This run uses the ASAP7 PDK with modified .lib files. The gates' delay, capacitance and power values were changed, so the results differ from those of the original ASAP7. The other PDK files (.lef, .gds, wire RC) are unchanged.

File: config.mk
export PLATFORM = asap7
export DESIGN_NAME = wishbone_lsu_master
export DESIGN_NICKNAME = d
export VERILOG_FILES = /design/src/rtl/wishbone_lsu_master.sv
export SDC_FILE = /design/constraint.sdc
export NUM_CORES = 1
export LEC_CHECK = 0
export BC_NLDM_LIB_FILES = /design/modified/asap7sc7p5t_AO_RVT_FF_nldm_211120.lib /design/modified/asap7sc7p5t_INVBUF_RVT_FF_nldm_220122.lib /design/modified/asap7sc7p5t_OA_RVT_FF_nldm_211120.lib /design/modified/asap7sc7p5t_SIMPLE_RVT_FF_nldm_211120.lib /design/modified/asap7sc7p5t_SEQ_RVT_FF_nldm_220123.lib
export BUFFER_PORTS_ARGS = -buffer_cell BUFx4_ASAP7_75t_R
export CELL_PAD_IN_SITES_DETAIL_PLACEMENT = 2
export CELL_PAD_IN_SITES_GLOBAL_PLACEMENT = 2
export CORE_UTILIZATION = 32
export CORNER = BC
export CTS_CLUSTER_DIAMETER = 8
export CTS_CLUSTER_SIZE = 20
export DETAILED_ROUTE_END_ITERATION = 6
export GPL_TIMING_DRIVEN = 0
export PLACE_DENSITY_LB_ADDON = 0.1
export SLEW_MARGIN = 20
export SYNTH_ARGS = -nofsm -noshare
export SYNTH_HDL_FRONTEND = slang
export SYNTH_SLANG_ARGS = --single-unit
File: constraint.sdc
# times in ps, capacitances in fF
create_clock -name i_CLK -period 210 [get_ports i_CLK]
set_input_delay 42 -clock i_CLK [delete_from_list [all_inputs] [get_ports i_CLK]]
set_output_delay 42 -clock i_CLK [all_outputs]
set_load 2 [all_outputs]
File: src/rtl/wishbone_lsu_master.sv
// Load/store bus master: checks alignment, drives a single Wishbone classic
// cycle with an ack timeout, and returns extended load data with a done pulse.
module wishbone_lsu_master #(
  parameter int DATA_WIDTH     = 32,
  parameter int ADDR_WIDTH     = 32,
  parameter int TIMEOUT_CYCLES = 255
) (
  input  logic                  i_CLK,
  input  logic                  i_RST,
  input  logic                  i_REQ,
  input  logic                  i_WE,
  input  logic [ADDR_WIDTH-1:0] i_ADDR,
  input  logic [DATA_WIDTH-1:0] i_WDATA,
  input  logic [1:0]            i_SIZE,
  input  logic                  i_UNSIGNED,
  output logic                  o_BUSY,
  output logic                  o_DONE,
  output logic [DATA_WIDTH-1:0] o_RDATA,
  output logic                  o_ERR,
  output logic [ADDR_WIDTH-1:0] o_ADR,
  output logic [DATA_WIDTH-1:0] o_DAT,
  input  logic [DATA_WIDTH-1:0] i_DAT,
  output logic [3:0]            o_SEL,
  output logic                  o_WE,
  output logic                  o_STB,
  output logic                  o_CYC,
  input  logic                  i_ACK
);

  localparam int CNT_W = 8;

  typedef enum logic [1:0] {IDLE, BUS, RESP} state_t;

  state_t                  state_q, state_d;
  logic [CNT_W-1:0]        cnt_q, cnt_d;
  logic [ADDR_WIDTH-1:0]   adr_q, adr_d;
  logic [DATA_WIDTH-1:0]   dat_q, dat_d;
  logic [3:0]              sel_q, sel_d;
  logic                    we_q, we_d;
  logic                    cyc_q, cyc_d;
  logic                    busy_q, busy_d;
  logic                    done_q, done_d;
  logic                    err_q, err_d;
  logic [DATA_WIDTH-1:0]   rdata_q, rdata_d;
  logic [1:0]              size_q, size_d;
  logic                    uns_q, uns_d;
  logic [1:0]              off_q, off_d;

  function automatic logic is_illegal(input logic [1:0] size, input logic [1:0] off);
    is_illegal = (size == 2'b11) ||
                 (size == 2'b01 && off[0]) ||
                 (size == 2'b10 && off != 2'b00);
  endfunction

  function automatic logic [3:0] byte_sel(input logic [1:0] size, input logic [1:0] off);
    case (size)
      2'b00:   byte_sel = 4'b0001 << off;
      2'b01:   byte_sel = off[1] ? 4'b1100 : 4'b0011;
      default: byte_sel = 4'b1111;
    endcase
  endfunction

  function automatic logic [DATA_WIDTH-1:0] lane_data(input logic [DATA_WIDTH-1:0] w,
                                                      input logic [1:0] size);
    case (size)
      2'b00:   lane_data = {4{w[7:0]}};
      2'b01:   lane_data = {2{w[15:0]}};
      default: lane_data = w;
    endcase
  endfunction

  // Move the addressed lane down to bit 0, then sign- or zero-extend it.
  function automatic logic [DATA_WIDTH-1:0] load_extend(input logic [DATA_WIDTH-1:0] dat,
                                                        input logic [1:0] off,
                                                        input logic [1:0] size,
                                                        input logic uns);
    logic [DATA_WIDTH-1:0] sh;
    logic signed [7:0]     b;
    logic signed [15:0]    h;
    sh = dat >> {off, 3'b000};
    b  = sh[7:0];
    h  = sh[15:0];
    case (size)
      2'b00:   load_extend = {{(DATA_WIDTH-8){b[7] & ~uns}}, sh[7:0]};
      2'b01:   load_extend = {{(DATA_WIDTH-16){h[15] & ~uns}}, sh[15:0]};
      default: load_extend = sh;
    endcase
  endfunction

  always_comb begin
    state_d = state_q;
    cnt_d   = cnt_q;
    adr_d   = adr_q;
    dat_d   = dat_q;
    sel_d   = sel_q;
    we_d    = we_q;
    cyc_d   = cyc_q;
    err_d   = err_q;
    rdata_d = rdata_q;
    size_d  = size_q;
    uns_d   = uns_q;
    off_d   = off_q;
    done_d  = 1'b0;
    unique case (state_q)
      IDLE: begin
        if (i_REQ) begin
          if (is_illegal(i_SIZE, i_ADDR[1:0])) begin
            state_d = RESP;
            err_d   = 1'b1;
            rdata_d = '0;
            done_d  = 1'b1;
          end else begin
            adr_d   = {i_ADDR[ADDR_WIDTH-1:2], 2'b00};
            sel_d   = byte_sel(i_SIZE, i_ADDR[1:0]);
            dat_d   = lane_data(i_WDATA, i_SIZE);
            we_d    = i_WE;
            size_d  = i_SIZE;
            uns_d   = i_UNSIGNED;
            off_d   = i_ADDR[1:0];
            cyc_d   = 1'b1;
            state_d = BUS;
          end
        end
      end
      BUS: begin
        if (i_ACK) begin
          cyc_d   = 1'b0;
          state_d = RESP;
          err_d   = 1'b0;
          done_d  = 1'b1;
          rdata_d = we_q ? '0 : load_extend(i_DAT, off_q, size_q, uns_q);
        end else begin
          cnt_d = cnt_q + CNT_W'(1);
          // Counter value after this edge equals the number of ack-less BUS cycles.
          if (cnt_d == CNT_W'(TIMEOUT_CYCLES)) begin
            cyc_d   = 1'b0;
            state_d = RESP;
            err_d   = 1'b1;
            done_d  = 1'b1;
            rdata_d = '0;
          end
        end
      end
      RESP: begin
        cnt_d   = '0;
        state_d = IDLE;
      end
      default: state_d = IDLE;
    endcase
    busy_d = (state_d != IDLE);
  end

  always_ff @(posedge i_CLK) begin
    if (i_RST) begin
      state_q <= IDLE;
      cnt_q   <= '0;
      adr_q   <= '0;
      dat_q   <= '0;
      sel_q   <= '0;
      we_q    <= 1'b0;
      cyc_q   <= 1'b0;
      busy_q  <= 1'b0;
      done_q  <= 1'b0;
      err_q   <= 1'b0;
      rdata_q <= '0;
    end else begin
      state_q <= state_d;
      cnt_q   <= cnt_d;
      adr_q   <= adr_d;
      dat_q   <= dat_d;
      sel_q   <= sel_d;
      we_q    <= we_d;
      cyc_q   <= cyc_d;
      busy_q  <= busy_d;
      done_q  <= done_d;
      err_q   <= err_d;
      rdata_q <= rdata_d;
    end
  end

  // Request attributes only matter while BUS is active; no reset needed.
  always_ff @(posedge i_CLK) begin
    size_q <= size_d;
    uns_q  <= uns_d;
    off_q  <= off_d;
  end

  assign o_BUSY  = busy_q;
  assign o_DONE  = done_q;
  assign o_RDATA = rdata_q;
  assign o_ERR   = err_q;
  assign o_ADR   = adr_q;
  assign o_DAT   = dat_q;
  assign o_SEL   = sel_q;
  assign o_WE    = we_q;
  assign o_STB   = cyc_q;
  assign o_CYC   = cyc_q;

endmodule

File: asap7_excerpts/config.mk
# From asap7/config.mk (excerpt)
# A value set with ?= is a default, which the design's own settings replace.
export DONT_USE_CELLS          = *x1p*_ASAP7* *xp*_ASAP7*
export DONT_USE_CELLS          += SDF* ICG*
export MIN_ROUTING_LAYER       ?= M2
export MIN_CLK_ROUTING_LAYER   ?= M4
export MAX_ROUTING_LAYER       ?= M7
File: asap7_excerpts/tech.lef
# From asap7/lef/asap7_tech_1x_201209.lef (excerpt)
LAYER M1
  TYPE ROUTING ;
  DIRECTION VERTICAL ;
  PITCH 0.036 ;
  WIDTH 0.018 ;
END M1
LAYER M2
  TYPE ROUTING ;
  DIRECTION HORIZONTAL ;
  WIDTH 0.018 ;
  PITCH 0.045 0.036 ;
END M2
LAYER M3
  TYPE ROUTING ;
  DIRECTION VERTICAL ;
  PITCH 0.036 ;
  WIDTH 0.018 ;
END M3
LAYER M4
  TYPE ROUTING ;
  DIRECTION HORIZONTAL ;
  PITCH 0.048 ;
  WIDTH 0.024 ;
END M4
LAYER M5
  TYPE ROUTING ;
  DIRECTION VERTICAL ;
  PITCH 0.048 ;
  WIDTH 0.024 ;
END M5
LAYER M6
  TYPE ROUTING ;
  DIRECTION HORIZONTAL ;
  PITCH 0.064 ;
  WIDTH 0.032 ;
END M6
LAYER M7
  TYPE ROUTING ;
  DIRECTION VERTICAL ;
  PITCH 0.064 ;
  WIDTH 0.032 ;
  TYPE ROUTING ;
  DIRECTION VERTICAL ;
END M7
# From asap7/lef/asap7sc7p5t_28_R_1x_220121a.lef (excerpt)
SITE asap7sc7p5t
  CLASS CORE ;
  SIZE 0.054 BY 0.270 ;
END asap7sc7p5t
File: asap7_excerpts/setRC.tcl
# From asap7/setRC.tcl (excerpt)
# Resistance in kohm and capacitance in fF, per um of wire. Final timing uses extracted values instead.
set_layer_rc -layer M2 -resistance 4.62311E-02 -capacitance 1.84542E-01
set_layer_rc -layer M3 -resistance 3.63251E-02 -capacitance 1.53955E-01
set_layer_rc -layer M4 -resistance 2.03083E-02 -capacitance 1.89434E-01
set_layer_rc -layer M5 -resistance 1.93005E-02 -capacitance 1.71593E-01
set_layer_rc -layer M6 -resistance 1.18619E-02 -capacitance 1.76146E-01
set_layer_rc -layer M7 -resistance 1.25311E-02 -capacitance 1.47030E-01
set_wire_rc -signal -resistance 3.23151E-02 -capacitance 1.73323E-01
set_wire_rc -clock -resistance 5.13971E-02 -capacitance 1.44549E-01
File: asap7_excerpts/modified/cells.lib
/* modified .lib (not the original values) */
/* An excerpt, not the whole library; the values are the modified ones that the flow read. It holds,
   for a selection of cell families, the type with the most total area after synthesis of run 1.
   Some cells of the worst setup path after layout of run 1 are included. Delay tables are given for
   some arcs of that path, cut to the rows and columns near its slews and loads. Where several
   tables fit an arc's edges, the slowest sets its delay; tables that set no delay on this path are
   left out. The other tables are samples, cut to their first index points. Units and nominal
   conditions, the same in each file, are given once. Everything else is left out. */
/* /design/modified/asap7sc7p5t_AO_RVT_FF_nldm_211120.lib (modified) */
library (asap7sc7p5t_AO_RVT_FF_nldm_211120) {
  delay_model : table_lookup;
  capacitive_load_unit (1,ff);
  leakage_power_unit : "1pW";
  time_unit : "1ps";
  voltage_unit : "1V";
  nom_voltage : 0.77;
  lu_table_template (delay_template_7x7_x1) {
    variable_1 : input_net_transition;
    variable_2 : total_output_net_capacitance;
  }
  power_lut_template (power_template_7x7_x1) {
    variable_1 : input_transition_time;
    variable_2 : total_output_net_capacitance;
  }
  cell (AO21x1_ASAP7_75t_R) {
    area : 0.08748;
    leakage_power () {
      value : 117.282;
    }
    pin (Y) {
      direction : output;
      function : "(A1 * A2) + (B)";
      max_capacitance : 46.08;
      timing () {
        related_pin : "A1";
        timing_sense : positive_unate;
        timing_type : combinational;
        cell_fall (delay_template_7x7_x1) {
          index_1 ("20, 40");
          index_2 ("1.44, 2.88");
          values ( \
            "23.5339, 27.8223", \
            "28.3454, 32.7568" \
          );
        }
      }
      internal_power () {
        related_pin : "B";
        when : "(!A1 * !A2)";
        rise_power (power_template_7x7_x1) {
          index_1 ("5, 10");
          index_2 ("0.72, 1.44, 2.88");
          values ( \
            "0.0734922, 0.0769496, 0.0799479", \
            "0.0699634, 0.0728084, 0.0759118" \
          );
        }
      }
    }
    pin (A1) {
      direction : input;
      capacitance : 0.725409;
    }
    pin (A2) {
      direction : input;
      capacitance : 0.741982;
    }
    pin (B) {
      direction : input;
      capacitance : 0.742322;
    }
  }
  cell (AO22x2_ASAP7_75t_R) {
    area : 0.1458;
    pin (Y) {
      direction : output;
      function : "(A1 * A2) + (B1 * B2)";
      max_capacitance : 92.16;
      timing () {
        related_pin : "A1";
        timing_sense : positive_unate;
        timing_type : combinational;
        when : "(A2 * !B1 * B2)";
        cell_fall (delay_template_7x7_x1) {
          index_1 ("10, 20");
          index_2 ("2.88, 5.76, 11.52");
          values ( \
            "26.0027, 30.7195, 38.9586", \
            "28.7026, 33.3378, 41.5624" \
          );
        }
      }
    }
    pin (A1) {
      direction : input;
      capacitance : 0.670064;
    }
    pin (A2) {
      direction : input;
      capacitance : 0.728258;
    }
    pin (B1) {
      direction : input;
      capacitance : 0.712976;
    }
    pin (B2) {
      direction : input;
      capacitance : 0.759056;
    }
  }
  cell (AO32x1_ASAP7_75t_R) {
    area : 0.11664;
    pin (Y) {
      direction : output;
      function : "(A1 * A2 * A3) + (B1 * B2)";
      max_capacitance : 46.08;
      timing () {
        related_pin : "B2";
        timing_sense : positive_unate;
        timing_type : combinational;
        when : "(A1 * A2 * !A3 * B1)";
        cell_fall (delay_template_7x7_x1) {
          index_1 ("5, 10, 20");
          index_2 ("0.72, 1.44");
          values ( \
            "23.6725, 26.4716", \
            "25.2718, 28.0819", \
            "28.8202, 31.6073" \
          );
        }
      }
    }
    pin (A1) {
      direction : input;
      capacitance : 0.650442;
    }
    pin (A2) {
      direction : input;
      capacitance : 0.549592;
    }
    pin (A3) {
      direction : input;
      capacitance : 0.605414;
    }
    pin (B1) {
      direction : input;
      capacitance : 0.568514;
    }
    pin (B2) {
      direction : input;
      capacitance : 0.518414;
    }
  }
}
/* /design/modified/asap7sc7p5t_INVBUF_RVT_FF_nldm_220122.lib (modified) */
library (asap7sc7p5t_INVBUF_RVT_FF_nldm_211120) {
  lu_table_template (delay_template_7x7_x1) {
    variable_1 : input_net_transition;
    variable_2 : total_output_net_capacitance;
  }
  cell (BUFx2_ASAP7_75t_R) {
    area : 0.0729;
    leakage_power () {
      value : 83.4995;
    }
    pin (Y) {
      direction : output;
      function : "A";
      max_capacitance : 92.16;
    }
    pin (A) {
      direction : input;
      capacitance : 0.55396;
    }
  }
  cell (BUFx6f_ASAP7_75t_R) {
    area : 0.1458;
    pin (Y) {
      direction : output;
      function : "A";
      max_capacitance : 184.32;
      timing () {
        related_pin : "A";
        timing_sense : positive_unate;
        timing_type : combinational;
        cell_fall (delay_template_7x7_x1) {
          index_1 ("10, 20, 40");
          index_2 ("5.76, 11.52, 23.04");
          values ( \
            "11.8374, 14.0186, 17.8517", \
            "14.2869, 16.4281, 20.2591", \
            "17.8461, 20.0865, 24.0002" \
          );
        }
      }
    }
    pin (A) {
      direction : input;
      capacitance : 1.27983;
    }
  }
  cell (INVx1_ASAP7_75t_R) {
    area : 0.04374;
    leakage_power () {
      value : 23.8098;
    }
    pin (Y) {
      direction : output;
      function : "!A";
      max_capacitance : 46.08;
      timing () {
        related_pin : "A";
        timing_sense : negative_unate;
        timing_type : combinational;
        cell_fall (delay_template_7x7_x1) {
          index_1 ("5, 10");
          index_2 ("2.88, 5.76");
          values ( \
            "6.81054, 11.4794", \
            "7.95879, 12.5822" \
          );
        }
      }
    }
    pin (A) {
      direction : input;
      capacitance : 0.738413;
    }
  }
}
/* /design/modified/asap7sc7p5t_OA_RVT_FF_nldm_211120.lib (modified) */
library (asap7sc7p5t_OA_RVT_FF_nldm_211120) {
  lu_table_template (delay_template_7x7_x1) {
    variable_1 : input_net_transition;
    variable_2 : total_output_net_capacitance;
  }
  power_lut_template (power_template_7x7_x1) {
    variable_1 : input_transition_time;
    variable_2 : total_output_net_capacitance;
  }
  cell (OA211x2_ASAP7_75t_R) {
    area : 0.11664;
    leakage_power () {
      value : 86.7973;
    }
    pin (Y) {
      direction : output;
      function : "(A1 * B * C) + (A2 * B * C)";
      max_capacitance : 92.16;
      timing () {
        related_pin : "A1";
        timing_sense : positive_unate;
        timing_type : combinational;
        cell_rise (delay_template_7x7_x1) {
          index_1 ("5, 10, 20");
          index_2 ("1.44, 2.88");
          values ( \
            "14.5193, 16.6826", \
            "15.584, 17.6756", \
            "17.6341, 19.7765" \
          );
        }
      }
      internal_power () {
        related_pin : "C";
        when : "(!A1 * A2 * B)";
        rise_power (power_template_7x7_x1) {
          index_1 ("5, 10");
          index_2 ("1.44, 2.88, 5.76");
          values ( \
            "0.186241, 0.191109, 0.198603", \
            "0.184514, 0.189217, 0.196776" \
          );
        }
      }
    }
    pin (A1) {
      direction : input;
      capacitance : 0.665634;
    }
    pin (A2) {
      direction : input;
      capacitance : 0.701615;
    }
    pin (B) {
      direction : input;
      capacitance : 0.537531;
    }
    pin (C) {
      direction : input;
      capacitance : 0.550131;
    }
  }
}
/* /design/modified/asap7sc7p5t_SIMPLE_RVT_FF_nldm_211120.lib (modified) */
library (asap7sc7p5t_SIMPLE_RVT_FF_nldm_250407) {
  lu_table_template (delay_template_7x7) {
    variable_1 : input_net_transition;
    variable_2 : total_output_net_capacitance;
  }
  cell (AND2x2_ASAP7_75t_R) {
    area : 0.08748;
    cell_leakage_power : 86.82;
    leakage_power () {
      value : 86.82;
    }
    pin (Y) {
      direction : output;
      function : "(A * B)";
      max_capacitance : 92.16;
      timing () {
        related_pin : "A";
        timing_sense : positive_unate;
        timing_type : combinational;
        cell_rise (delay_template_7x7) {
          index_1 ("5, 10, 20");
          index_2 ("1.44, 2.88, 5.76");
          values ( \
            "14.3666, 16.8266, 21.0701", \
            "15.3255, 17.7832, 22.0211", \
            "17.0369, 19.5076, 23.758" \
          );
        }
      }
    }
    pin (A) {
      direction : input;
      capacitance : 0.639046;
    }
    pin (B) {
      direction : input;
      capacitance : 0.652022;
    }
  }
  cell (NAND2x1_ASAP7_75t_R) {
    area : 0.08748;
    cell_leakage_power : 89.0878;
    leakage_power () {
      value : 89.0878;
    }
    pin (Y) {
      direction : output;
      function : "(!A) + (!B)";
      max_capacitance : 46.08;
      timing () {
        related_pin : "A";
        timing_sense : negative_unate;
        timing_type : combinational;
        cell_rise (delay_template_7x7) {
          index_1 ("5, 10, 20");
          index_2 ("0.72, 1.44");
          values ( \
            "5.11826, 6.43975", \
            "6.20003, 7.52941", \
            "8.11424, 9.69599" \
          );
        }
      }
    }
    pin (A) {
      direction : input;
      capacitance : 1.03582;
    }
    pin (B) {
      direction : input;
      capacitance : 1.03733;
    }
  }
  cell (NOR2x1_ASAP7_75t_R) {
    area : 0.08748;
    cell_leakage_power : 35.7809;
    leakage_power () {
      value : 35.7809;
    }
    pin (Y) {
      direction : output;
      function : "(!A * !B)";
      max_capacitance : 46.08;
      timing () {
        related_pin : "A";
        timing_sense : negative_unate;
        timing_type : combinational;
        cell_rise (delay_template_7x7) {
          index_1 ("5, 10");
          index_2 ("0.72, 1.44");
          values ( \
            "4.73646, 6.05516", \
            "5.58723, 6.94802" \
          );
        }
      }
    }
    pin (A) {
      direction : input;
      capacitance : 1.18749;
    }
    pin (B) {
      direction : input;
      capacitance : 1.20357;
    }
  }
  cell (OR3x1_ASAP7_75t_R) {
    area : 0.08748;
    cell_leakage_power : 104.842;
    leakage_power () {
      value : 104.842;
    }
    pin (Y) {
      direction : output;
      function : "(A) + (B) + (C)";
      max_capacitance : 46.08;
      timing () {
        related_pin : "A";
        timing_sense : positive_unate;
        timing_type : combinational;
        cell_rise (delay_template_7x7) {
          index_1 ("5, 10");
          index_2 ("0.72, 1.44");
          values ( \
            "6.79016, 8.20495", \
            "7.7467, 9.16327" \
          );
        }
      }
    }
    pin (A) {
      direction : input;
      capacitance : 0.653695;
    }
    pin (B) {
      direction : input;
      capacitance : 0.613187;
    }
    pin (C) {
      direction : input;
      capacitance : 0.646268;
    }
  }
  cell (TIELOx1_ASAP7_75t_R) {
    area : 0.04374;
    cell_leakage_power : 1.3226;
    leakage_power () {
      value : 1.3226;
    }
    pin (L) {
      direction : output;
      function : "0";
    }
  }
  cell (XNOR2x2_ASAP7_75t_R) {
    area : 0.16038;
    cell_leakage_power : 158.996;
    leakage_power () {
      value : 158.996;
    }
    pin (Y) {
      direction : output;
      function : "(A * B) + (!A * !B)";
      max_capacitance : 92.16;
      timing () {
        related_pin : "A";
        timing_sense : non_unate;
        timing_type : combinational;
        cell_rise (delay_template_7x7) {
          index_1 ("5, 10");
          index_2 ("1.44, 2.88");
          values ( \
            "13.4779, 14.9518", \
            "14.229, 15.7063" \
          );
        }
      }
    }
    pin (A) {
      direction : input;
      capacitance : 1.28787;
    }
    pin (B) {
      direction : input;
      capacitance : 1.20706;
    }
  }
}
/* /design/modified/asap7sc7p5t_SEQ_RVT_FF_nldm_220123.lib (modified) */
library (asap7sc7p5t_SEQ_RVT_FF_nldm_220123) {
  lu_table_template (delay_template_7x7) {
    variable_1 : input_net_transition;
    variable_2 : total_output_net_capacitance;
  }
  power_lut_template (passive_power_template_7x1) {
    variable_1 : input_transition_time;
  }
  cell (DFFHQNx1_ASAP7_75t_R) {
    area : 0.2916;
    leakage_power () {
      value : 153.712;
    }
    pin (QN) {
      direction : output;
      function : "IQN";
      max_capacitance : 46.08;
      timing () {
        related_pin : "CLK";
        timing_sense : non_unate;
        timing_type : rising_edge;
        cell_rise (delay_template_7x7) {
          index_1 ("5, 10");
          index_2 ("0.72, 1.44, 2.88");
          values ( \
            "36.7928, 40.424, 46.3609", \
            "38.5073, 42.095, 48.0387" \
          );
        }
      }
    }
    pin (CLK) {
      direction : input;
      capacitance : 0.558551;
      internal_power () {
        when : "(!D * !QN)";
        fall_power (passive_power_template_7x1) {
          index_1 ("5, 10, 20");
          values ( \
            "0.423364, 0.419947, 0.416905" \
          );
        }
      }
    }
    pin (D) {
      direction : input;
      capacitance : 0.664844;
    }
    ff (IQN,IQNN) {
      clocked_on : "CLK";
      next_state : "!D";
    }
  }
}
Results with the modified .lib:
### Cells and area after synthesis of run 1, for the excerpt's cell types

Cells by type
* DFFHQNx1: count 118, area of all instances 34.409 um^2
* AO21x1: count 121, area of all instances 10.585 um^2
* OA211x2: count 69, area of all instances 8.048 um^2
* INVx1: count 126, area of all instances 5.511 um^2
* AND2x2: count 60, area of all instances 5.249 um^2
* BUFx2: count 60, area of all instances 4.374 um^2
* AO32x1: count 32, area of all instances 3.732 um^2
* OR3x1: count 23, area of all instances 2.012 um^2
* NAND2x1: count 17, area of all instances 1.487 um^2
* NOR2x1: count 5, area of all instances 0.437 um^2
* BUFx6f: count 2, area of all instances 0.292 um^2
* XNOR2x2: count 1, area of all instances 0.160 um^2
* AO22x2: count 1, area of all instances 0.146 um^2
* TIELOx1: count 1, area of all instances 0.044 um^2
* other types (16): count 66, area of all instances 8.019 um^2
* all cells: count 702, area of all instances 84.506 um^2

### Slew, load and delay along the final worst setup path of run 1

Extracted parasitics: loads include the wires, and delays are computed at the effective capacitance, not at the whole load.

* kind: flip-flop to flip-flop
* clock arrival at the launching flip-flop: 46.8 ps

Arcs
* DFFHQNx1: timing arc CLK to QN, edges rise to rise, wire delay to the input 0.0 ps, slew at the input 9.0 ps, fanout 1, load capacitance 1.32 fF, arc delay 41.2 ps
* BUFx6f: timing arc A to Y, edges rise to rise, wire delay to the input 0.1 ps, slew at the input 17.9 ps, fanout 8, load capacitance 5.66 fF, arc delay 12.8 ps
* INVx1: timing arc A to Y, edges rise to fall, wire delay to the input 0.2 ps, slew at the input 7.5 ps, fanout 7, load capacitance 5.47 fF, arc delay 11.4 ps
* AO21x1: timing arc A1 to Y, edges fall to fall, wire delay to the input 0.1 ps, slew at the input 21.0 ps, fanout 3, load capacitance 2.76 fF, arc delay 27.6 ps
* AO22x2: timing arc A1 to Y, edges fall to fall, wire delay to the input 0.3 ps, slew at the input 19.7 ps, fanout 6, load capacitance 5.52 fF, arc delay 32.4 ps
* BUFx6f: timing arc A to Y, edges fall to fall, wire delay to the input 0.5 ps, slew at the input 21.8 ps, fanout 10, load capacitance 8.70 fF, arc delay 15.6 ps
* AO21x1: timing arc B to Y, edges fall to fall, wire delay to the input 0.2 ps, slew at the input 9.2 ps, fanout 1, load capacitance 1.28 fF, arc delay 19.8 ps
* AO32x1: timing arc B2 to Y, edges fall to fall, wire delay to the input 0.2 ps, slew at the input 11.6 ps, fanout 1, load capacitance 0.70 fF, arc delay 25.8 ps

* arrival: 235.0 ps
* data required time: 251.7 ps
* slack: 16.8 ps

Results with the modified .lib:
==> results.yml, run 1 <==
placed_design:
  dpl.hpwl_um: 2180
  place.gp.congestion: 0.570
  port_buffers: 205
  place_inst: 1026
worst_hold_path:
  holdPathStages: 2
  hold_class: "input port to flip-flop"
  hold_start: "i_RST"
  whs_endpoint: "o_DAT[16]"
clocking:
  clockBufferDepth: 2
  cts_setup_buffers: 0
  cts_resized: 0
  clock_latency_ps: 48
  cts_max_level: 4
  cts-root-buf: "BUFx4"
  cts_num_sinks: 118
  clkTransAtPathRegs_ps: 9
  cts_tree: "built"
  cts-buffers-inserted: 17
  cts_hold_buffers: 0
grt:
  grt_overflow_total: 0
  grt_max_degree: 17
  m2_usage: 0.196
  grt.m3_usage: 0.203
  grt_usage: 0.0974
  grtUsagem4: 0.0401
  grt_pass1_vias: 7607
  grt.busiest_layer: "M3"
  grt_pass1_wl_um: 4110
yosys:
  synth_area_um2: 84.5
  synth-xor-area-share: 0.00380
  ys_seq_elements: 118
  synth_comb_area_leader: "compound AO/OA/AOI/OAI gates"
  avgSynthCellArea_um2: 0.120
  ys_top_cells_by_area: "DFFHQNx1 41%, AO21x1 13%, OA211x2 9.5%, INVx1 6.5%, AND2x2 6.2%"
  synthCells: 702
  yosysUniqueCellTypes: 30
  yosysTopAreaCell: "DFFHQNx1"
  synth_top_area_share: 0.407
  synth-adder-area-share: 0
  yosysSeqAreaShare: 0.407
  yosys.area_share.simple: 0.136
  yosys_warnings: 1
  synth_compound_area_frac: 0.331
detailed_routing:
  drc: 0
  first_pass_iters: 4
  routed_via_density: 6.93
  via_count: 7328
  ant_nets: 0
  wl_per_cell_um: 2.54
  wl_um: 2690
  drtIter0Drc: 162
sta:
  rsz0062_at_grt: "false"
  setup_tns_ps: 0
  skew_ps: 2.99
  finalHoldViolations: 0
  maxSlewViolCount: 0
  fin_crit_sh: 0.920
  maxSlewHeadroom: 0.846
  hold_ws_ps: 5.83
  fmax_ghz: 5.17
  period_needed_ps: 193
  tightest_slew_ps: 49.4
  setup_violations: 0
pwr:
  p_per_area_mw_per_mm2: 17100
  total_power_mw: 1.95
  peakVddDrop_uv: 5650
  p_leak_nw: 78.1
critical_path:
  cpPeakStageDelay_ps: 41
  cpLargestDelayFamily: "compound AO/OA/AOI/OAI gates"
  r2r-start: "off_q[0]"
  cp_cell_sequence: "BUFx6f, INVx1, AO21x1, AO22x2, BUFx6f, AO21x1, AO32x1"
  cp-start-kind: "flip-flop"
  critPathKind: "flip-flop to flip-flop"
  crit_required_ps: 252
  worst-path-buf-inv: 3
  cp-end-kind: "flip-flop"
  critPathArrivalTime_ps: 235
  cpMaxStageDelayCell: "DFFHQNx1"
  cp_max_fo: 10
  rr_endpoint: "o_RDATA[14]"
  reg2reg_slack_ps: 17
  rr_worst_depth: 7
floorplan:
  core_um2: 258
  fp.dieH_um: 18.3
  start_util: 0.327
  die_x_um: 18.3
  ios: 210
  die_area_um2: 333
  rows: 59
job:
  drv_cap: 0
cells_and_area:
  final_core_util: 0.441
  stdcell_count: 1057
  syn_to_final_growth_pct: 34.6
  final_nets: 1031
  drive_gt1_frac: 0.470
  diodes: 0
status:
  status: "finished, final reports clean"
[where the power goes]
part           total (mW)  internal (mW)  switching (mW)
registers           0.571          0.544          0.0268
logic               0.636          0.260           0.376
clock network       0.739          0.294           0.444
total                1.95           1.10           0.847
[cell type report]
class | count | area (um2)
Fill cell | 1702 | 144
Multi-Input combinational cell | 394 | 39.8
Sequential cell | 118 | 34.4
Timing Repair Buffer | 205 | 20.9
Inverter | 126 | 5.51
Buffer | 63 | 4.75
Tap cell | 118 | 3.44
Clock buffer | 17 | 3.37
Clock inverter | 14 | 1.47
Tie cell | 2 | 0.0875
[sequential cells by signal, summed over array words and instances, names as in the netlist, 2 cells and up]
register	cells
o_SEL	4
off_q	2
state_q	2
o_ADR	30
cnt_q	8
o_RDATA	32
size_q	2
o_DAT	32
[metrics by stage]
step | worst slack [ps] | area (um2)
2_1_floorplan | 27.8 | 84.5
3_3_place_gp | 11.2 | 109
3_5_place_dp | 10.2 | 109
4_1_cts | 18.0 | 114
5_1_grt | 12.3 | 114
6_report | 16.8 | 114
[metal layers]
| metal | part of all wire | routed length [um] |
|---|---|---|
| M2 | 0.38 | 1010 |
| M3 | 0.50 | 1340 |
| M4 | 0.083 | 222 |
| M5 | 0.045 | 122 |
| M6 | 0 | 0 |
| M7 | 0 | 0 |
[cell usage in the layout (no fill, tap or decap), types with 4 or more instances in the layout]
cell type / count
OA21x2: 5
OR3x1: 23
NAND2x1: 17
BUFx4: 206
AOI211x1: 8
AO221x1: 9
AND2x2: 60
AO32x1: 32
BUFx10: 16
OA211x2: 69
OAI21x1: 4
AO21x1: 121
DFFHQNx1: 118
AO22x1: 7
AND3x1: 14
AND4x1: 4
OR2x2: 4
INVx1: 126
NOR2x1: 5
BUFx2: 60
[cell usage after synthesis]
master / instances
AOI221x1: 1
BUFx3: 1
OR3x1: 23
NAND2x1: 17
OA21x2: 5
XOR2x2: 1
OAI22x1: 1
AO21x1: 121
AND2x2: 60
AOI211x1: 8
XNOR2x2: 1
OR5x1: 2
AO221x1: 9
BUFx6f: 2
AO32x1: 32
AND3x1: 14
AO22x1: 7
AO22x2: 1
AND4x1: 4
TIELOx1: 1
OA22x2: 1
AOI21x1: 3
OA211x2: 69
NOR2x1: 5
OR4x1: 1
OR2x2: 4
INVx1: 126
OAI21x1: 4
BUFx2: 60
DFFHQNx1: 118
[kinds of logic (layout without fill, tap and decap cells)]
kind of cell	count (synthesis)	count (layout)
other	1	2
and+or+nand+nor	130	130
buffers and inverters	189	425
AOI/OAI and AO/OA	262	262
xor gates and xnor gates	2	2
DFF	118	118
[how the worst max path moves through the flow]
stage / startpoint / to / slack [ps] / cells past startpoint
floorplan: off_q[0] / o_RDATA[10] / 28 / 7
global placement: i_SIZE[0] / o_RDATA[3] / 11 / 7
detailed placement: i_SIZE[0] / o_RDATA[30] / 10 / 7
CTS: off_q[0] / o_RDATA[14] / 18 / 7
global route: off_q[0] / o_RDATA[15] / 12 / 7
finish: off_q[0] / o_RDATA[14] / 17 / 7
[worst register-to-register path, stage by stage, from the launching register on]
cell      delay (ps)
DFFHQNx1          41
BUFx6f            13
INVx1             12
AO21x1            28
AO22x2            33
BUFx6f            16
AO21x1            20
AO32x1            26
(Power assumes the default switching activity.)
==> run 2, diff against run 1 <==
Settings changed: RECOVER_POWER set to 100.
Results with the modified .lib:
==> run 2 against run 1 <==
  * Clock power about the same
  * Flip-flop and latch count unchanged
  * Sequential power about the same
  * Total power down 0.11%
  * Die area unchanged
  * Critical path type unchanged
  * Critical endpoint is now o_RDATA[24]
  * Largest power group unchanged
==> results.yml, run 2 (synthesis results as in run 1) <==
worst_hold_path:
  holdPathStages: 2
  hold_start: "i_RST"
  hold_class: "input port to flip-flop"
  whs_endpoint: "o_DAT[16]"
critical_path:
  cp_max_fo: 10
  crit_required_ps: 253
  critPathArrivalTime_ps: 239
  rr_worst_depth: 7
  worst-path-buf-inv: 3
  reg2reg_slack_ps: 14
  critPathKind: "flip-flop to flip-flop"
  cpLargestDelayFamily: "compound AO/OA/AOI/OAI gates"
  cp-start-kind: "flip-flop"
  cpPeakStageDelay_ps: 38
  rr_endpoint: "o_RDATA[24]"
  cp_common_cell: "BUFx2"
  cpMaxStageDelayCell: "DFFHQNx1"
  cp-end-kind: "flip-flop"
  path_depth: 7
  cp_cell_sequence: "BUFx2, INVx1, AO21x1, AO22x2, BUFx2, OR3x1, AO32x1"
  r2r-start: "off_q[0]"
placed_design:
  place_area_um2: 109
  place.gp.congestion: 0.570
  place_inst: 1026
  port_buffers: 205
  dpl.hpwl_um: 2180
grt:
  grt_pass1_wl_um: 4110
  grt_pass1_vias: 7607
  grt_overflow_total: 0
  grt_usage: 0.0974
  grt_max_degree: 17
status:
  status: "finished, final reports clean"
detailed_routing:
  drtIter0Drc: 162
  ant_nets: 0
  wl_m2_um: 1010
  wl_m4_um: 222
  routed_via_density: 6.93
  wl_per_cell_um: 2.54
  wl_um: 2690
  m3_wirelength_um: 1340
  first_pass_iters: 4
  drc: 0
  via_count: 7326
sta:
  maxSlewViolCount: 0
  setup_tns_ps: 0
  setup_violations: 0
  finalHoldViolations: 0
  fmax_ghz: 5.09
  skew_ps: 2.99
  fin_crit_sh: 0.936
  maxSlewHeadroom: 0.846
  rsz0062_at_grt: "false"
  tightest_slew_ps: 49.4
  hold_ws_ps: 5.83
  period_needed_ps: 196
cells_and_area:
  multi_input_comb_area_um2: 39.8
  layout_common_cells: "206 x BUFx4, 126 x INVx1, 121 x AO21x1"
  fill_cells: 1705
  diodes: 0
  seqCellArea_um2: 34.4
  stdcell_count: 1057
  drive_gt1_frac: 0.470
  syn_to_final_growth_pct: 34.5
  fin_area_um2: 114
  final_common_cell: "BUFx4"
  final_nets: 1031
clocking:
  cts_num_sinks: 118
  cts_setup_buffers: 0
  cts_hold_buffers: 0
  cts_resized: 0
  clkTransAtPathRegs_ps: 9
  clockBufferDepth: 2
  clock_latency_ps: 48
  cts-buffers-inserted: 17
  cts_max_level: 4
  cts_tree: "built"
  cts-root-buf: "BUFx4"
floorplan:
  die_x_um: 18.3
  start_util: 0.327
  core_um2: 258
  rows: 59
  die_area_um2: 333
  fp.dieH_um: 18.3
  ios: 210
pwr:
  p_leak_nw: 77.9
  p_per_area_mw_per_mm2: 17100
  peakVddDrop_uv: 5650
job:
  drv_cap: 0
run 2: where the power goes:
group / total [mW] / internal, mW / leakage [nW] / switching (mW)
logic: 0.634 / 0.258 / 54.5 / 0.376
clock network: 0.739 / 0.294 / 3.78 / 0.444
registers: 0.570 / 0.544 / 19.6 / 0.0263
run 2: per-stage QoR:
step	total power [mW]	worst slack, ps	util
final	1.94	13.5	0.440
after global placement	1.21	11.2	0.422
after CTS	1.96	18.0	0.441
after global routing	2.01	7.74	0.440
after detailed placement	1.22	10.2	0.422
after floorplan	1.03	27.8	-
run 2: final cells by class:
type                            count  area share
Timing Repair Buffer              205       0.184
Buffer                             63      0.0410
Tap cell                          118      0.0303
Multi-Input combinational cell    394       0.350
Tie cell                            2    0.000770
Clock inverter                     14      0.0130
Clock buffer                       17      0.0296
Inverter                          126      0.0485
Sequential cell                   118       0.303
run 2: how the worst max path moves through the flow:
stage | from | end
floorplan | off_q[0] | o_RDATA[10]
global placement | i_SIZE[0] | o_RDATA[3]
detailed placement | i_SIZE[0] | o_RDATA[30]
CTS | off_q[0] | o_RDATA[14]
global route | off_q[0] | o_RDATA[24]
finish | off_q[0] | o_RDATA[24]
run 2: metal layers:
metal / global-route usage / vias up / share of wire
M3: 0.203 / 373 / 0.50
M5: 0.0355 / 0 / 0.045
M7: 0 / - / 0
M1: - / 2860 / -
M2: 0.196 / 3946 / 0.38
M6: 0 / 0 / 0
M4: 0.0401 / 147 / 0.083
==> run 3, diff against run 2 <==
Settings changed: ABC_AREA set to 1, CORE_UTILIZATION 32 to 33.
Results with the modified .lib:
==> run 3 against run 2 <==
  * Worst hold slack better by 0.74 ps
  * Highest routed layer unchanged
  * Non-clock buffer count shrank 6
  * Count of clock-buffer cells in the layout grew 3
  * Critical path depth is 3 higher
  * Clock skew increased by 0.26 ps
==> results.yml, run 3 <==
status:
  status: "finished, final reports clean"
grt:
  grt_pass1_vias: 8307
  grt_overflow_total: 0
  grt_max_degree: 17
  grt_pass1_wl_um: 4270
  grt_usage: 0.0853
cells_and_area:
  drive_gt1_frac: 0.369
  diodes: 0
  multi_input_comb_area_um2: 57.5
  seqCellArea_um2: 34.4
  fill_cells: 2191
  stdcell_count: 1322
  final_common_cell: "BUFx4"
  syn_to_final_growth_pct: 26.8
  final_nets: 1281
  layout_common_cells: "208 x BUFx4, 190 x INVx1, 169 x NAND2x1"
clocking:
  cts-root-buf: "BUFx4"
  cts_max_level: 4
  cts_tree: "built"
  clock_latency_ps: 48
  clockBufferDepth: 2
  cts_setup_buffers: 0
  cts_num_sinks: 118
  clkTransAtPathRegs_ps: 9
  cts_resized: 0
  cts_hold_buffers: 0
  cts-buffers-inserted: 17
detailed_routing:
  drc: 0
  drtIter0Drc: 178
  m3_wirelength_um: 1250
  wl_um: 2750
  first_pass_iters: 4
  routed_via_density: 6.00
  via_count: 7936
  ant_nets: 0
  wl_m2_um: 1100
  wl_m4_um: 236
  highest_layer: "M5"
  wl_per_cell_um: 2.08
sta:
  setup_violations: 0
  finalHoldViolations: 0
  period_needed_ps: 193
  maxSlewViolCount: 0
  skew_ps: 3.26
  setup_tns_ps: 0
  rsz0062_at_grt: "false"
  fin_crit_sh: 0.920
  maxSlewHeadroom: 0.808
  fmax_ghz: 5.18
  tightest_slew_ps: 61.5
yosys:
  ys_top_cells_by_area: "DFFHQNx1 32%, NAND2x1 14%, NOR2x1 11%, INVx1 7.7%, OAI21x1 7.4%"
  synth_top_flop_cell: "DFFHQNx1"
  yosysTopAreaCell: "DFFHQNx1"
  synth_top_area_share: 0.321
  ys_seq_elements: 118
  synthCells: 953
  yosysUniqueCellTypes: 30
  avgSynthCellArea_um2: 0.113
  ys_async_sr_fraction: 0
  yosys.cell_count.top_type: "INVx1"
  synth_area_um2: 107
  yosys_warnings: 1
  yosysSeqAreaShare: 0.321
  netlist_top_cells_count: "188 x INVx1, 168 x NAND2x1, 131 x NOR2x1"
floorplan:
  ios: 210
  core_um2: 320
  die_x_um: 20.0
  start_util: 0.335
  die_area_um2: 401
  rows: 66
  fp.dieH_um: 20.0
critical_path:
  cp-end-kind: "flip-flop"
  cp-start-kind: "flip-flop"
  crit_required_ps: 246
  critPathKind: "flip-flop to flip-flop"
  critPathArrivalTime_ps: 229
  cp_max_fo: 10
worst_hold_path:
  hold_class: "input port to flip-flop"
placed_design:
  place_inst: 1290
  port_buffers: 204
  dpl.hpwl_um: 2260
  place.gp.congestion: 0.562
job:
  drv_cap: 0
pwr:
  peakVddDrop_uv: 4960
  p_leak_nw: 85.3
  p_per_area_mw_per_mm2: 15700
run 3: cell count changes after synthesis, moves of 12 or more:
cell / change
AND2x2: -51
AO21x1: -98
AO32x1: -32
BUFx2: -33
BUFx3: +12
INVx1: +62
INVx2: +14
NAND2x1: +151
NOR2x1: +126
NOR2x2: +29
OA211x2: -59
OA21x2: +70
OAI21x1: +64
OR3x1: -23
run 3: per-stage QoR:
| step | total power, mW | instance area (um2) | utilization | hold WS (ps) | setup WS (ps) |
|---|---|---|---|---|---|
| 2_1_floorplan | 1.25 | 107 | - | 40.2 | 37.9 |
| 3_3_place_gp | 1.44 | 132 | 0.412 | 41.4 | 25.4 |
| 3_5_place_dp | 1.44 | 132 | 0.412 | 41.7 | 24.4 |
| 4_1_cts | 2.17 | 137 | 0.426 | 4.59 | 26.9 |
| 5_1_grt | 2.23 | 136 | 0.424 | 2.16 | 10.4 |
| 6_report | 2.14 | 136 | 0.424 | 6.58 | 16.8 |
run 3: power by group:
part	switching [mW]	leakage [nW]	internal [mW]
registers	0.0297	19.6	0.550
logic	0.543	61.9	0.292
clock network	0.422	3.81	0.302
total	0.994	85.3	1.14
run 3: final timing paths:
| kind | start | end | slack [ps] | depth (start not counted) |
|---|---|---|---|---|
| setup / recovery | cnt_q[1] | o_RDATA[27] | 17 | 10 |
| hold / removal | i_UNSIGNED | uns_q | 7 | 2 |
| setup reg to reg | cnt_q[1] | o_RDATA[27] | 17 | 10 |
| hold reg to reg | o_ERR | o_ERR | 41 | 1 |
run 3: cell families (layout without fill, tap and decap cells):
group                  count (synthesis)  in the layout  share of synthesized area
buffers and inverters                261            497                      0.141
other                                  1              2                   0.000408
AO/OA/AOI/OAI                        204            204                      0.209
XOR/XNOR                               2              2                    0.00299
flip-flops                           118            118                      0.321
AND/OR/NAND/NOR                      367            367                      0.326
run 3: layout make-up:
type	instances	area share
repair buffers	204	0.153
plain buffers	58	0.0411
inverters	203	0.0668
tie cells	2	0.000643
well taps	132	0.0283
clock inverters	12	0.00697
clock buffers	20	0.0272
multi-input cells	573	0.423
flip-flops and latches	118	0.253
run 3: per-layer routing:
metal	track usage	up-vias
M7	0	-
M2	0.180	4162
M3	0.162	328
M5	0.0337	0
M1	-	3311
M6	0	0
M4	0.0427	135
run 3: critical path: stages, from the launching register on:
cell and delay [ps]:
DFFHQNx1 57, NOR2x2 16, NAND2x2 8, NOR2x1 6, XOR2x2 18, NOR2x1 7
NAND2x1 5, NAND2x1 24, BUFx12f 18, OAI21x1 9, NOR2x2 5
